<file path="config.mk">
export PLATFORM = ihp-sg13g2
export DESIGN_NAME = alu_share_arbiter
export DESIGN_NICKNAME = d
export VERILOG_FILES = /design/src/rtl/alu_share_arbiter.sv
export SDC_FILE = /design/constraint.sdc
export NUM_CORES = 1
export LEC_CHECK = 0
export ABC_AREA = 1
export BUFFER_PORTS_ARGS = -buffer_cell sg13g2_buf_2
export CAP_MARGIN = 25
export CORE_ASPECT_RATIO = 0.7
export CORE_MARGIN = 20
export CORE_UTILIZATION = 45
export CTS_BUF_LIST = sg13g2_buf_8 sg13g2_buf_16
export DETAILED_ROUTE_END_ITERATION = 8
export GPL_ROUTABILITY_DRIVEN = 0
export PLACE_DENSITY = 0.86
export SYNTH_ARGS = -nofsm -noshare
export SYNTH_HDL_FRONTEND = slang
export SYNTH_SLANG_ARGS = --single-unit
</file>
<file path="constraint.sdc">
create_clock -name clk -period 0.95 [get_ports clk]
set_input_delay 0.19 -clock clk [delete_from_list [all_inputs] [get_ports clk]]
set_output_delay 0.19 -clock clk [all_outputs]
set_load 0.05 [all_outputs]
</file>
<file path="src/rtl/alu_share_arbiter.sv">
// Shares one combinational ALU between NUM_REQ requesters: round-robin grant, operand capture, registered result.
// Latency: grant edge N -> EXEC in cycle N+1 -> rsp_valid in cycle N+2; initiation interval 3 cycles minimum.
// Backpressure: the result is held in RESP until rsp_ready[id]; no new request is accepted while busy.
module alu_share_arbiter #(
  parameter int NUM_REQ = 2,
  parameter int XLEN    = 32
) (
  input  logic                    clk,
  input  logic                    rst_n,
  input  logic [NUM_REQ-1:0]      req_valid,
  output logic [NUM_REQ-1:0]      req_ready,
  input  logic [NUM_REQ*XLEN-1:0] req_op1,
  input  logic [NUM_REQ*XLEN-1:0] req_op2,
  input  logic [NUM_REQ*3-1:0]    req_opcode,
  input  logic [NUM_REQ-1:0]      req_signed,
  output logic [NUM_REQ-1:0]      rsp_valid,
  input  logic [NUM_REQ-1:0]      rsp_ready,
  output logic [XLEN-1:0]         rsp_data,
  output logic [XLEN-1:0]         alu_operand1,
  output logic [XLEN-1:0]         alu_operand2,
  output logic [2:0]              alu_opcode,
  output logic                    alu_is_signed,
  input  logic [XLEN-1:0]         alu_res,
  output logic                    busy
);

  localparam int IDW = (NUM_REQ > 1) ? $clog2(NUM_REQ) : 1;

  typedef enum logic [1:0] {
    IDLE = 2'd0,
    EXEC = 2'd1,
    RESP = 2'd2
  } state_t;

  state_t           state;
  logic [IDW-1:0]   rr_ptr;
  logic [IDW-1:0]   cap_id;

  logic             grant_found;
  logic [IDW-1:0]   grant_id;
  logic [IDW-1:0]   scan_idx;
  logic [IDW-1:0]   next_rr;
  logic [NUM_REQ-1:0] cap_onehot;

  // Round-robin search starting at rr_ptr; first pending requester wins.
  always_comb begin
    grant_found = 1'b0;
    grant_id    = '0;
    scan_idx    = '0;
    for (int k = 0; k < NUM_REQ; k++) begin
      scan_idx = IDW'((int'(rr_ptr) + k) % NUM_REQ);
      if (!grant_found && req_valid[scan_idx]) begin
        grant_found = 1'b1;
        grant_id    = scan_idx;
      end
    end
  end

  // Pointer moves past the winner so it goes to the back of the line.
  always_comb begin
    next_rr = IDW'((int'(grant_id) + 1) % NUM_REQ);
  end

  // Grant is only offered in IDLE and never while reset is asserted.
  always_comb begin
    req_ready = '0;
    if (rst_n && (state == IDLE) && grant_found) begin
      req_ready[grant_id] = 1'b1;
    end
  end

  // One-hot of the captured requester, used to flag the response.
  always_comb begin
    cap_onehot         = '0;
    cap_onehot[cap_id] = 1'b1;
  end

  // Main FSM; the ALU inputs are the capture registers themselves, cleared on return to IDLE.
  always_ff @(posedge clk) begin
    if (!rst_n) begin
      state         <= IDLE;
      rr_ptr        <= '0;
      cap_id        <= '0;
      alu_operand1  <= '0;
      alu_operand2  <= '0;
      alu_opcode    <= '0;
      alu_is_signed <= 1'b0;
      rsp_valid     <= '0;
      rsp_data      <= '0;
      busy          <= 1'b0;
    end else begin
      case (state)
        IDLE: begin
          if (grant_found) begin
            alu_operand1  <= req_op1[grant_id*XLEN +: XLEN];
            alu_operand2  <= req_op2[grant_id*XLEN +: XLEN];
            alu_opcode    <= req_opcode[grant_id*3 +: 3];
            alu_is_signed <= req_signed[grant_id];
            cap_id        <= grant_id;
            rr_ptr        <= next_rr;
            busy          <= 1'b1;
            state         <= EXEC;
          end
        end
        EXEC: begin
          // ALU has had a full cycle on stable captured inputs.
          rsp_data  <= alu_res;
          rsp_valid <= cap_onehot;
          state     <= RESP;
        end
        RESP: begin
          // Only the owning requester's ready releases the result.
          if (rsp_ready[cap_id]) begin
            rsp_data      <= '0;
            rsp_valid     <= '0;
            alu_operand1  <= '0;
            alu_operand2  <= '0;
            alu_opcode    <= '0;
            alu_is_signed <= 1'b0;
            busy          <= 1'b0;
            state         <= IDLE;
          end
        end
        default: begin
          state <= IDLE;
        end
      endcase
    end
  end

endmodule

</file>
==> results_tabular.tex, run 1 <==
\begin{tabular}{lr}
\hline
Metric & Value \\
\hline
\multicolumn{2}{l}{\textbf{Clocking}} \\
\quad H-tree Lvls & 4 \\
\quad Clock tree from TritonCTS & built \\
\quad Clock-pin slew on the worst setup and hold paths & approximately 0.030 ns \\
\quad Clock latency of the later-clocked register in the worst-skew pair & roughly 0.30 ns \\
\quad CTS hold repair buffers & 0 \\
\quad Root buf cell & buf\_8 \\
\quad Clock buffers created by TritonCTS & 17 \\
\quad Largest buffer count on any clock path & 2 \\
\quad TritonCTS sink count & between 100 and 150 \\
\multicolumn{2}{l}{\textbf{Timing}} \\
\quad Final Hold Violating Endpoints & 0 \\
\quad Fmax & a little under 0.9 GHz \\
\quad Final setup violation count & roughly 80 \\
\quad Unrepaired setup endpoints after global routing & yes \\
\quad Hold slack final & 0.0675 ns \\
\quad Max-slew violations & 0 \\
\quad Final clock skew & approximately 0.0047 ns \\
\quad Worst slew slack as a fraction of its limit & approximately 92\% \\
\quad Transition at the pin with the smallest max-transition slack & approximately 0.19 ns \\
\quad Post-route clock period utilization & 119\% \\
\quad PnR worst setup slack & -0.181 ns \\
\quad Max-fanout violation count & 1 \\
\quad Time the final worst path needs with I/O delays and setup & 1.13 ns \\
\multicolumn{2}{l}{\textbf{Logic synthesis}} \\
\quad Netlist area before placement & between 10000 and 15000 um2 \\
\quad Area share of and/or/nand/nor cells after synthesis & 29.0\% \\
\quad Synth Instances & $\sim$700 \\
\quad Number of distinct library cells after synthesis & 20 \\
\quad Mux cell area share after synthesis & 0\% \\
\quad Synthesis-stage register bit count & 107 \\
\quad Compound-Gate Fraction of Synth Area & between 9 and 10\% \\
\quad Fraction of the yosys area taken by sequential cells & roughly half \\
\quad Post-synthesis share of cell area spent on xor and xnor gates & 0\% \\
\quad Average footprint of a synthesized cell & between 15 and 20 um2 \\
\quad Main combinational cell family by area after synthesis & simple AND/OR/NAND/NOR gates \\
\quad Count of yosys warnings during synthesis & 1 \\
\multicolumn{2}{l}{\textbf{Placement}} \\
\quad Port bufs & $\sim$280 \\
\quad Placement-stage worst setup slack & -0.219 ns \\
\quad Estimated wirelength of the detail-placed design & about 26000 um \\
\multicolumn{2}{l}{\textbf{Power and ir drop}} \\
\quad Combinational fraction of design power & between 20 and 25\% \\
\quad Leakage power figure & roughly 540 nW \\
\quad Total power consumption of the routed design & between 10 and 15 mW \\
\quad Max rail drop VDD & 17.0 mV \\
\quad Fraction of power consumed by sequential logic & between 40\% and 50\% \\
\quad Clock group share of total power & a little over a quarter \\
\quad Sw Pwr & about 3.3 mW \\
\quad Cell area power density & 823 nW/um2 \\
\quad Net switching fraction of the power & approximately a quarter \\
\quad Cell internal power dissipation & 10.7 mW \\
\multicolumn{2}{l}{\textbf{Job}} \\
\quad MaxCap Viol Count & 0 \\
\multicolumn{2}{l}{\textbf{Die}} \\
\quad Total number of placement rows & 33 \\
\quad Area of the placeable core & around 23000 um2 \\
\quad Die extent in x & about 230 um \\
\quad Die height & 170 um \\
\quad Well-Tap Cells & 0 \\
\quad Count of pins on the block boundary & 279 \\
\quad Die outline area & $\sim$38000 um2 \\
\quad Initial Utilization & approximately 47\% \\
\multicolumn{2}{l}{\textbf{Min path}} \\
\quad Worst Hold Launch & alu\_res[30] \\
\quad Hold/Removal Path Class & primary input to register \\
\multicolumn{2}{l}{\textbf{Detailed routing}} \\
\quad Post-detailed-route DRC marker count & 0 \\
\quad DR vias & 6679 \\
\quad Detail-routed via count per cell & 5.41 \\
\quad DRT iter0 DRCs & roughly 350 \\
\quad Detailed-route wire length per cell & between 20 and 30 um \\
\quad Total length of routed wires & approximately 34000 um \\
\quad Antenna Nets Post-Route & 0 \\
\quad Pre-Repair DR Iteration Count & 4 \\
\multicolumn{2}{l}{\textbf{Worst setup path}} \\
\quad WP data arrival & 0.94 ns \\
\quad Crit path max-delay cell type & dfrbpq\_1 \\
\quad Worst setup startpoint & state[0] \\
\quad Longest individual stage delay on the worst path & $\sim$0.18 ns \\
\quad Critical setup path kind & register to output pin \\
\quad Critical R2R Launch & rr\_ptr \\
\quad Kind of capture point of the worst setup path & output pin \\
\quad Critical Path Start Type & register \\
\quad List of cells traversed by the critical path & nor2\_2 > o21ai\_1 > buf\_4 > nor3\_2 > buf\_8 \\
\quad Buffers \& Inverters on Critical Path & 2 \\
\quad Worst endpoint required time & 0.76 ns \\
\quad Maximum fanout count along the critical path & 2 \\
\quad Family with the most delay on the worst path & buffers and inverters \\
\multicolumn{2}{l}{\textbf{Global routing}} \\
\quad Largest net degree at the start of global routing & 17 \\
\quad Initial antenna violation count & 0 \\
\quad Total global routing track utilization & between 10\% and 20\% \\
\quad Via count of the first global-routing pass & approximately 6700 \\
\quad Total congestion overflow & 0 \\
\quad First-pass GRT wire length & 47400 um \\
\multicolumn{2}{l}{\textbf{Outcome}} \\
\quad Status & finished, violations left \\
\quad Failing checks & fanout limit, setup timing \\
\multicolumn{2}{l}{\textbf{Finish}} \\
\quad \# nets final & about 1400 \\
\quad Synthesis-to-layout area growth & 56.5\% \\
\quad Ant diodes & 0 \\
\quad \# fillers & between 1000 and 1500 \\
\quad Share of final-layout standard cells stronger than drive strength 1 & 35.2\% \\
\hline
\end{tabular}
## through the flow
step	setup TNS (ns)	instance area (um2)	std cells	utilization, %
2_1_floorplan	-0.0575	11700	822	-
3_3_place_gp	-4.42	14900	1178	64.6
3_5_place_dp	-8.52	14900	1180	64.6
4_1_cts	-3.61	16100	1221	69.5
5_1_grt	-10.12	17000	1234	73.5
6_report	-4.70	17000	1234	73.5
## power groups by stage
stage | clock (mW) | combinational (mW) | sequential, mW
after detailed placement | 0 | 2.81 | 6.82
after floorplan | 0 | 1.12 | 7.41
after global placement | 0 | 2.75 | 6.81
final | 3.83 | 3.38 | 6.77
after CTS | 3.86 | 2.93 | 6.76
after global routing | 4.03 | 3.59 | 6.79
## synth_stat cells
cell,instances,area [um2]
inv_2,3,21.8
nand2_2,2,21.8
buf_16,3,136
buf_2,19,172
a21oi_1,105,953
nand3_1,237,2150
o21ai_1,3,27.2
dfrbpq_1,107,5240
inv_8,1,18.1
buf_8,20,472
nor2_2,1,10.9
nor3_1,1,9.07
tiehi,1,7.26
a21oi_2,1,14.5
buf_1,19,138
nand2b_1,68,617
nand2_1,42,305
inv_1,71,386
buf_4,8,116
nor2_1,4,29.0
## cell families after synthesis
kind of cell,count (synthesis)
AO/OA/AOI/OAI,109
AND/OR/NAND/NOR,355
flip-flops,107
buffers and inverters,144
other,1
## worst reg2reg max path, stage delays in order, from the launching register on
cell and delay, ns:
dfrbpq_1 0.17, inv_2 0.04, nand2_2 0.05, buf_1 0.07, buf_2 0.09, buf_16 0.09, buf_16 0.09, buf_16 0.07
nand3_1 0.05, nand3_1 0.14, a21oi_1 0.11
## flip-flops by register name, summed over array words and instances (netlist names)
register       cells
alu_opcode         3
rsp_valid          2
rsp_data          32
busy               1
alu_operand1      32
state              2
alu_is_signed      1
alu_operand2      32
rr_ptr             1
cap_id             1
## path summary, 6_finish.rpt
check,end,slack [ns],cells past startpoint
min reg2reg,rsp_valid[0],0.30,2
min,rsp_data[30],0.07,3
max reg2reg,alu_operand2[10],-0.16,10
max,req_ready[0],-0.18,5
## cell usage in the layout, fill, tap and decap left out, drive strengths merged
cell type,count
a21oi,106
nor3,1
o21ai,3
nor2,5
inv,80
buf,476
nand2b,68
tiehi,107
dfrbpq,107
nand2,44
nand3,237
## metal layers
metal / GRT usage, % / up-vias / wire length (um) / part of all wire [%]
Metal1: - / 3394 / - / -
Metal3: 17.4 / 216 / 14700 / 43
Metal4: 0.0233 / 2 / 1230 / 3.6
Metal2: 27.1 / 3067 / 18000 / 53
Metal5: 0 / - / 4 / 0.012
## repair_timing
action	in CTS	in global routing
endpoints found under the hold margin	0	0
endpoints found under the setup margin	85	99
setup buffers	24	17
resized for setup	31	82
pin swaps	28	70
## area by class of cell
| type | count | area [um2] | area share [%] |
|---|---|---|---|
| timing repair buffer | 459 | 5500 | 32.4 |
| sequential | 107 | 5250 | 30.9 |
| multi-input combinational | 464 | 4220 | 24.9 |
| tie | 107 | 777 | 4.57 |
| clock buffer | 17 | 749 | 4.41 |
| inverter | 75 | 455 | 2.68 |
| clock inverter | 5 | 27.2 | 0.160 |
Note: power is estimated with default switching activity, not from simulation.
==> inputs of run 2 (changes only) <==
CELL_PAD_IN_SITES_DETAIL_PLACEMENT = 1   (was default)
CELL_PAD_IN_SITES_GLOBAL_PLACEMENT = 1   (was default)
CORE_UTILIZATION = 34   (was 45)
PLACE_DENSITY = 0.87   (was 0.86)
==> results_tabular.tex, run 2 (synthesis gave the netlist of run 1 again) <==
\begin{tabular}{lr}
\hline
Metric & Value \\
\hline
\multicolumn{2}{l}{\textbf{Clocking}} \\
\quad Clock-pin slew on the worst setup and hold paths & 0.03 ns (about the same) \\
\quad CTS hold repair buffers & 0 (unchanged) \\
\quad Clock latency of the later-clocked register in the worst-skew pair & 0.30 ns (about the same) \\
\quad H-tree Lvls & 4 (unchanged) \\
\quad Root buf cell & buf\_8 \\
\quad Largest buffer count on any clock path & 2 (unchanged) \\
\quad Clock tree from TritonCTS & built \\
\quad Clock buffers created by TritonCTS & 17 (unchanged) \\
\quad TritonCTS sink count & 107 (unchanged) \\
\multicolumn{2}{l}{\textbf{Die}} \\
\quad Area of the placeable core & 30600 um2 (+32\%) \\
\quad Well-Tap Cells & 0 (unchanged) \\
\quad Die extent in x & 253 um (+12\%) \\
\quad Count of pins on the block boundary & 279 (unchanged) \\
\quad Die outline area & 48000 um2 (+25\%) \\
\quad Total number of placement rows & 38 (+15\%) \\
\quad Initial Utilization & 35.4\% (-11 points) \\
\quad Die height & 189 um (+12\%) \\
\multicolumn{2}{l}{\textbf{Finish}} \\
\quad Share of final-layout standard cells stronger than drive strength 1 & 36.0\% (+0.86 points) \\
\quad Ant diodes & 0 (unchanged) \\
\quad Largest registers ranked by flip-flop count & alu\_operand1: 32 flops, alu\_operand2: 32 flops, rsp\_data: 32 flops \\
\quad Most common cell after layout, fill and taps aside & buf\_2 \\
\quad \# nets final & 1406 (+0.071\%) \\
\quad Most frequent cells in the layout & buf\_2, nand3\_1, tiehi \\
\quad Synthesis-to-layout area growth & 58.4\% \\
\multicolumn{2}{l}{\textbf{Worst setup path}} \\
\quad Critical setup path kind & register to output pin \\
\quad Kind of capture point of the worst setup path & output pin \\
\quad Register-to-register path setup slack & -0.27 ns (-0.11 ns) \\
\quad Maximum fanout count along the critical path & 3 (+1) \\
\quad Critical Path Start Type & register \\
\quad Worst endpoint required time & 0.76 ns (about the same) \\
\quad WP data arrival & 1.07 ns (+0.13 ns) \\
\multicolumn{2}{l}{\textbf{Timing}} \\
\quad Transition at the pin with the smallest max-transition slack & 0.188 ns (-0.00500 ns) \\
\quad Final setup violation count & 89 (+8.5\%) \\
\quad Final clock skew & 0.00296 ns (-0.00175 ns) \\
\quad Final Hold Violating Endpoints & 0 (unchanged) \\
\quad Unrepaired setup endpoints after global routing & yes \\
\quad Max-slew violations & 0 (unchanged) \\
\quad PnR worst setup slack & -0.305 ns (-0.124 ns) \\
\quad Worst slew slack as a fraction of its limit & 92.5\% (+0.20 points) \\
\quad Post-route clock period utilization & 132\% (+13 points) \\
\quad Fmax & 0.797 GHz (-9.9\%) \\
\quad Time the final worst path needs with I/O delays and setup & 1.26 ns (+0.124 ns) \\
\quad Max-fanout violation count & 1 (unchanged) \\
\multicolumn{2}{l}{\textbf{Power and ir drop}} \\
\quad Total power consumption of the routed design & 14.1 mW (+1.1\%) \\
\quad Clock group share of total power & 27.4\% (about the same) \\
\quad Cell area power density & 823 nW/um2 (about the same) \\
\quad Fraction of power consumed by sequential logic & 47.9\% (-0.5 points) \\
\quad Sw Pwr & 3.37 mW (+2.3\%) \\
\quad Cell internal power dissipation & 10.8 mW (+0.77\%) \\
\quad Combinational fraction of design power & 24.7\% (+0.5 points) \\
\quad Leakage power figure & 845 nW (+56\%) \\
\quad Max rail drop VDD & 21.0 mV (+23\%) \\
\quad Net switching fraction of the power & 23.8\% (+0.27 points) \\
\multicolumn{2}{l}{\textbf{Outcome}} \\
\quad Status & finished, violations left \\
\quad Failing checks & fanout limit, setup timing \\
\multicolumn{2}{l}{\textbf{Placement}} \\
\quad Estimated wirelength of the detail-placed design & 29100 um (+11\%) \\
\quad Port bufs & 278 (unchanged) \\
\quad Placement-stage worst setup slack & -0.249 ns (-0.0300 ns) \\
\multicolumn{2}{l}{\textbf{Job}} \\
\quad MaxCap Viol Count & 0 (unchanged) \\
\multicolumn{2}{l}{\textbf{Detailed routing}} \\
\quad DRT iter0 DRCs & 271 (-22\%) \\
\quad Total length of routed wires & 36400 um (+7.5\%) \\
\quad Antenna Nets Post-Route & 0 (unchanged) \\
\quad DR vias & 6489 (-2.8\%) \\
\quad Pre-Repair DR Iteration Count & 4 (unchanged) \\
\quad Detailed-route wire length per cell & 29.5 um (+7.4\%) \\
\quad Post-detailed-route DRC marker count & 0 (unchanged) \\
\quad Detail-routed via count per cell & 5.25 (-2.9\%) \\
\multicolumn{2}{l}{\textbf{Global routing}} \\
\quad Total global routing track utilization & 9.74\% (-1.1 points) \\
\quad Initial antenna violation count & 0 (unchanged) \\
\quad Largest net degree at the start of global routing & 17 (unchanged) \\
\quad First-pass GRT wire length & 53800 um (+13\%) \\
\quad Total congestion overflow & 0 (unchanged) \\
\quad Via count of the first global-routing pass & 7193 (+6.8\%) \\
\multicolumn{2}{l}{\textbf{Min path}} \\
\quad Hold/Removal Path Class & primary input to register \\
\hline
\end{tabular}
[run 2: cell count changes in the layout (fill, tap and decap cells not counted), sizes merged]
| cell | change |
|---|---|
| buf | +1 |
[run 2: final timing paths]
path | start | depth (start not counted) | endpoint
max | state[0] | 6 | req_ready[0]
min | alu_res[13] | 3 | rsp_data[13]
max reg2reg | rr_ptr | 15 | rr_ptr
min reg2reg | rsp_data[19] | 2 | rsp_data[19]
[run 2: per-stage QoR]
| step | std cells | area, um2 | utilization, % | setup TNS [ns] | hold slack (ns) |
|---|---|---|---|---|---|
| floorplan | 822 | 11700 | - | -0.0575 | 0.269 |
| global placement | 1176 | 14900 | 48.6 | -8.81 | 0.284 |
| detailed placement | 1178 | 14900 | 48.6 | -13.61 | 0.288 |
| CTS | 1228 | 16600 | 54.1 | -6.04 | 0.0463 |
| global route | 1235 | 17200 | 56.1 | -14.75 | 0.0496 |
| finish | 1235 | 17200 | 56.1 | -6.64 | 0.0737 |
[run 2: layer usage]
metal	GRT usage [%]	wire length (um)	vias to the layer above
Metal4	0	418	0
Metal5	0	0	-
Metal1	-	-	3407
Metal2	24.5	20300	3025
Metal3	15.5	15700	57
[run 2: power groups by stage]
stage / clock, mW / sequential (mW) / combinational [mW]
final: 3.87 / 6.77 / 3.49
after global routing: 4.11 / 6.80 / 3.74
after CTS: 3.95 / 6.77 / 3.27
after detailed placement: 0 / 6.82 / 2.84
after global placement: 0 / 6.80 / 2.77
after floorplan: 0 / 7.41 / 1.12
[run 2: area by class of cell]
class	instances	area [um2]
multi-input combinational	464	4250
fill	2147	13400
clock inverter	5	27.2
inverter	75	452
timing repair buffer	460	5680
tie	107	777
sequential	107	5250
clock buffer	17	749
[run 2: critical path, cell delays in order (launching register included)]
cell	delay, ns
dfrbpq_2	0.19
nor2_2	0.08
o21ai_1	0.08
buf_2	0.11
buf_8	0.08
nor3_2	0.11
buf_8	0.12
[run 2: what timing repair did]
item	in CTS	in global routing
setup buffers	30	21
endpoints found under the setup margin	105	107
pin swaps	116	56
gates resized for setup	68	85
==> inputs of run 3 (changes only) <==
GPL_ROUTABILITY_DRIVEN = default   (was 0)
REMOVE_ABC_BUFFERS = 1   (was default)
SKIP_CTS_REPAIR_TIMING = 1   (was default)
==> results_tabular.tex, run 3 (synthesis gave the netlist of run 1 again) <==
\begin{tabular}{lr}
\hline
Metric & Value \\
\hline
\multicolumn{2}{l}{\textbf{Finish}} \\
\quad Most frequent cells in the layout & buf\_2, nand3\_1, tiehi \\
\quad \# nets final & 1403 (-0.21\%) \\
\quad Final cell utilization of the core & 55.6\% (-0.50 points) \\
\quad Most common cell after layout, fill and taps aside & buf\_2 \\
\quad Area of all placed cells without fillers & 17000 um2 (-0.89\%) \\
\quad Share of final-layout standard cells stronger than drive strength 1 & 34.3\% (-1.7 points) \\
\quad Largest registers ranked by flip-flop count & alu\_operand1: 32 flops, alu\_operand2: 32 flops, rsp\_data: 32 flops \\
\quad Ant diodes & 0 (unchanged) \\
\quad Count of placed standard cells in the final layout, fillers left out & 1232 (-0.24\%) \\
\quad Total area of sequential cells & 5250 um2 (unchanged) \\
\quad Area of combinational cells with multiple inputs & 4200 um2 (-1.2\%) \\
\quad \# fillers & 2167 (+0.93\%) \\
\quad Synthesis-to-layout area growth & 57.0\% \\
\multicolumn{2}{l}{\textbf{Detailed routing}} \\
\quad DRT iter0 DRCs & 349 (+29\%) \\
\quad Wire length on Metal2 & 19200 um (-5.5\%) \\
\quad Total length of routed wires & 36400 um (about the same) \\
\quad Detailed-routed wire length on Metal4 & 617 um (+48\%) \\
\quad DR vias & 6537 (+0.74\%) \\
\quad Detail-routed via count per cell & 5.31 (+0.99\%) \\
\quad Pre-Repair DR Iteration Count & 4 (unchanged) \\
\quad Detailed-route wire length per cell & 29.6 um (+0.30\%) \\
\quad Detailed-routed wire length on Metal3 & 16600 um (+5.9\%) \\
\quad Antenna Nets Post-Route & 0 (unchanged) \\
\quad Post-detailed-route DRC marker count & 0 (unchanged) \\
\multicolumn{2}{l}{\textbf{Timing}} \\
\quad Final setup violation count & 99 (+11\%) \\
\quad Post-route clock period utilization & 126\% (-6.2 points) \\
\quad Final clock skew & 0.00393 ns (+0.000974 ns) \\
\quad Fmax & 0.836 GHz (+4.9\%) \\
\quad Max-fanout violation count & 1 (unchanged) \\
\quad Max-slew violations & 0 (unchanged) \\
\quad Worst slew slack as a fraction of its limit & 92.3\% (-0.16 points) \\
\quad Hold slack final & 0.0691 ns (-0.00461 ns) \\
\quad Final Hold Violating Endpoints & 0 (unchanged) \\
\quad Transition at the pin with the smallest max-transition slack & 0.192 ns (+0.00391 ns) \\
\quad Setup TNS & -7.24 ns (-0.602 ns) \\
\quad Time the final worst path needs with I/O delays and setup & 1.20 ns (-0.0589 ns) \\
\quad Unrepaired setup endpoints after global routing & yes \\
\quad PnR worst setup slack & -0.246 ns (+0.0589 ns) \\
\multicolumn{2}{l}{\textbf{Clocking}} \\
\quad Clock tree from TritonCTS & built \\
\quad Clock-pin slew on the worst setup and hold paths & 0.03 ns (about the same) \\
\quad TritonCTS sink count & 107 (unchanged) \\
\quad H-tree Lvls & 4 (unchanged) \\
\quad Clock buffers created by TritonCTS & 17 (unchanged) \\
\quad Root buf cell & buf\_8 \\
\quad Largest buffer count on any clock path & 2 (unchanged) \\
\quad Clock latency of the later-clocked register in the worst-skew pair & 0.30 ns (about the same) \\
\multicolumn{2}{l}{\textbf{Worst setup path}} \\
\quad End of the worst register-to-register path & alu\_operand1[22] \\
\quad Capturing instance or port of the critical path & req\_ready[0] \\
\quad Longest individual stage delay on the worst path & 0.19 ns (about the same) \\
\quad List of cells traversed by the critical path & nor2\_2 > o21ai\_1 > buf\_4 > nor3\_2 > buf\_8 \\
\quad Family with the most delay on the worst path & buffers and inverters \\
\quad Critical Path Start Type & register \\
\quad Kind of capture point of the worst setup path & output pin \\
\quad Worst Reg2Reg Path Length in Cells & 9 (-6) \\
\quad Maximum fanout count along the critical path & 6 (+3) \\
\quad Worst endpoint required time & 0.76 ns (about the same) \\
\quad Critical setup path kind & register to output pin \\
\quad Worst setup startpoint & state[1] \\
\quad Count of cell instances traversed by the critical path & 5 (-1) \\
\quad Register-to-register path setup slack & -0.13 ns (+0.14 ns) \\
\quad Buffers \& Inverters on Critical Path & 2 (-1) \\
\quad Critical R2R Launch & state[1] \\
\quad Crit path max-delay cell type & dfrbpq\_2 \\
\quad WP data arrival & 1.01 ns (-0.06 ns) \\
\multicolumn{2}{l}{\textbf{Die}} \\
\quad Count of pins on the block boundary & 279 (unchanged) \\
\quad Total number of placement rows & 38 (unchanged) \\
\quad Die height & 189 um (unchanged) \\
\quad Area of the placeable core & 30600 um2 (unchanged) \\
\quad Initial Utilization & 35.4\% (unchanged) \\
\quad Die extent in x & 253 um (unchanged) \\
\quad Well-Tap Cells & 0 (unchanged) \\
\quad Die outline area & 48000 um2 (unchanged) \\
\multicolumn{2}{l}{\textbf{Placement}} \\
\quad Placement-stage worst setup slack & -0.259 ns (-0.0106 ns) \\
\quad Final GP Congestion & approximately 0.6 \\
\quad Estimated wirelength of the detail-placed design & 30000 um (+2.9\%) \\
\quad Port bufs & 278 (unchanged) \\
\quad Standard cell area after detailed placement & 15000 um2 (+0.85\%) \\
\quad Placed cell count & 1185 (+0.59\%) \\
\multicolumn{2}{l}{\textbf{Global routing}} \\
\quad Total congestion overflow & 0 (unchanged) \\
\quad First-pass GRT wire length & 51800 um (-3.6\%) \\
\quad Largest net degree at the start of global routing & 17 (unchanged) \\
\quad Initial antenna violation count & 0 (unchanged) \\
\quad Total global routing track utilization & 9.57\% (-0.18 points) \\
\quad Via count of the first global-routing pass & 6977 (-3.0\%) \\
\multicolumn{2}{l}{\textbf{Outcome}} \\
\quad Failing checks & fanout limit, setup timing \\
\quad Status & finished, violations left \\
\multicolumn{2}{l}{\textbf{Min path}} \\
\quad Worst Hold Launch & alu\_res[18] \\
\quad Hold/Removal Path Class & primary input to register \\
\multicolumn{2}{l}{\textbf{Power and ir drop}} \\
\quad Cell area power density & 828 nW/um2 (+0.66\%) \\
\quad Max rail drop VDD & 10.5 mV (-50\%) \\
\quad Leakage power figure & 856 nW (+1.2\%) \\
\quad Total power consumption of the routed design & 14.1 mW (-0.23\%) \\
\multicolumn{2}{l}{\textbf{Job}} \\
\quad MaxCap Viol Count & 0 (unchanged) \\
\hline
\end{tabular}
run 3: where the power goes:
| group | switching [mW] | total, mW | internal (mW) |
|---|---|---|---|
| clock | 1.32 | 3.86 | 2.54 |
| combinational | 1.87 | 3.48 | 1.60 |
| sequential | 0.145 | 6.76 | 6.62 |
run 3: area by class of cell:
class	count	share of cell area (%)
repair buffers	457	32.7
clock inverters	5	0.160
clock buffers	17	4.40
tie cells	107	4.56
multi-input cells	464	24.7
inverters	75	2.72
flip-flops and latches	107	30.8
run 3: how the worst min path moves through the flow:
| stage | cells past startpoint | slack [ns] | endpoint |
|---|---|---|---|
| 2_1_floorplan | 2 | 0.27 | rr_ptr |
| 3_3_place_gp | 2 | 0.29 | rsp_valid[1] |
| 3_5_place_dp | 2 | 0.29 | rsp_valid[0] |
| 4_1_cts | 3 | 0.05 | rsp_data[10] |
| 5_1_grt | 3 | 0.04 | rsp_data[18] |
| 6_report | 3 | 0.07 | rsp_data[18] |
run 3: tightest hold or removal path, cell delays in order:
cell	delay, ns
buf_2	0.06
nand2_1	0.04
a21oi_1	0.05
run 3: routing by layer:
metal   up-vias  share of wire (%)  GRT usage [%]
Metal1     3411                  -              -
Metal5        -                  0              0
Metal3      112                 46           16.3
Metal2     3014                 53           22.6
Metal4        0                1.7         0.0908
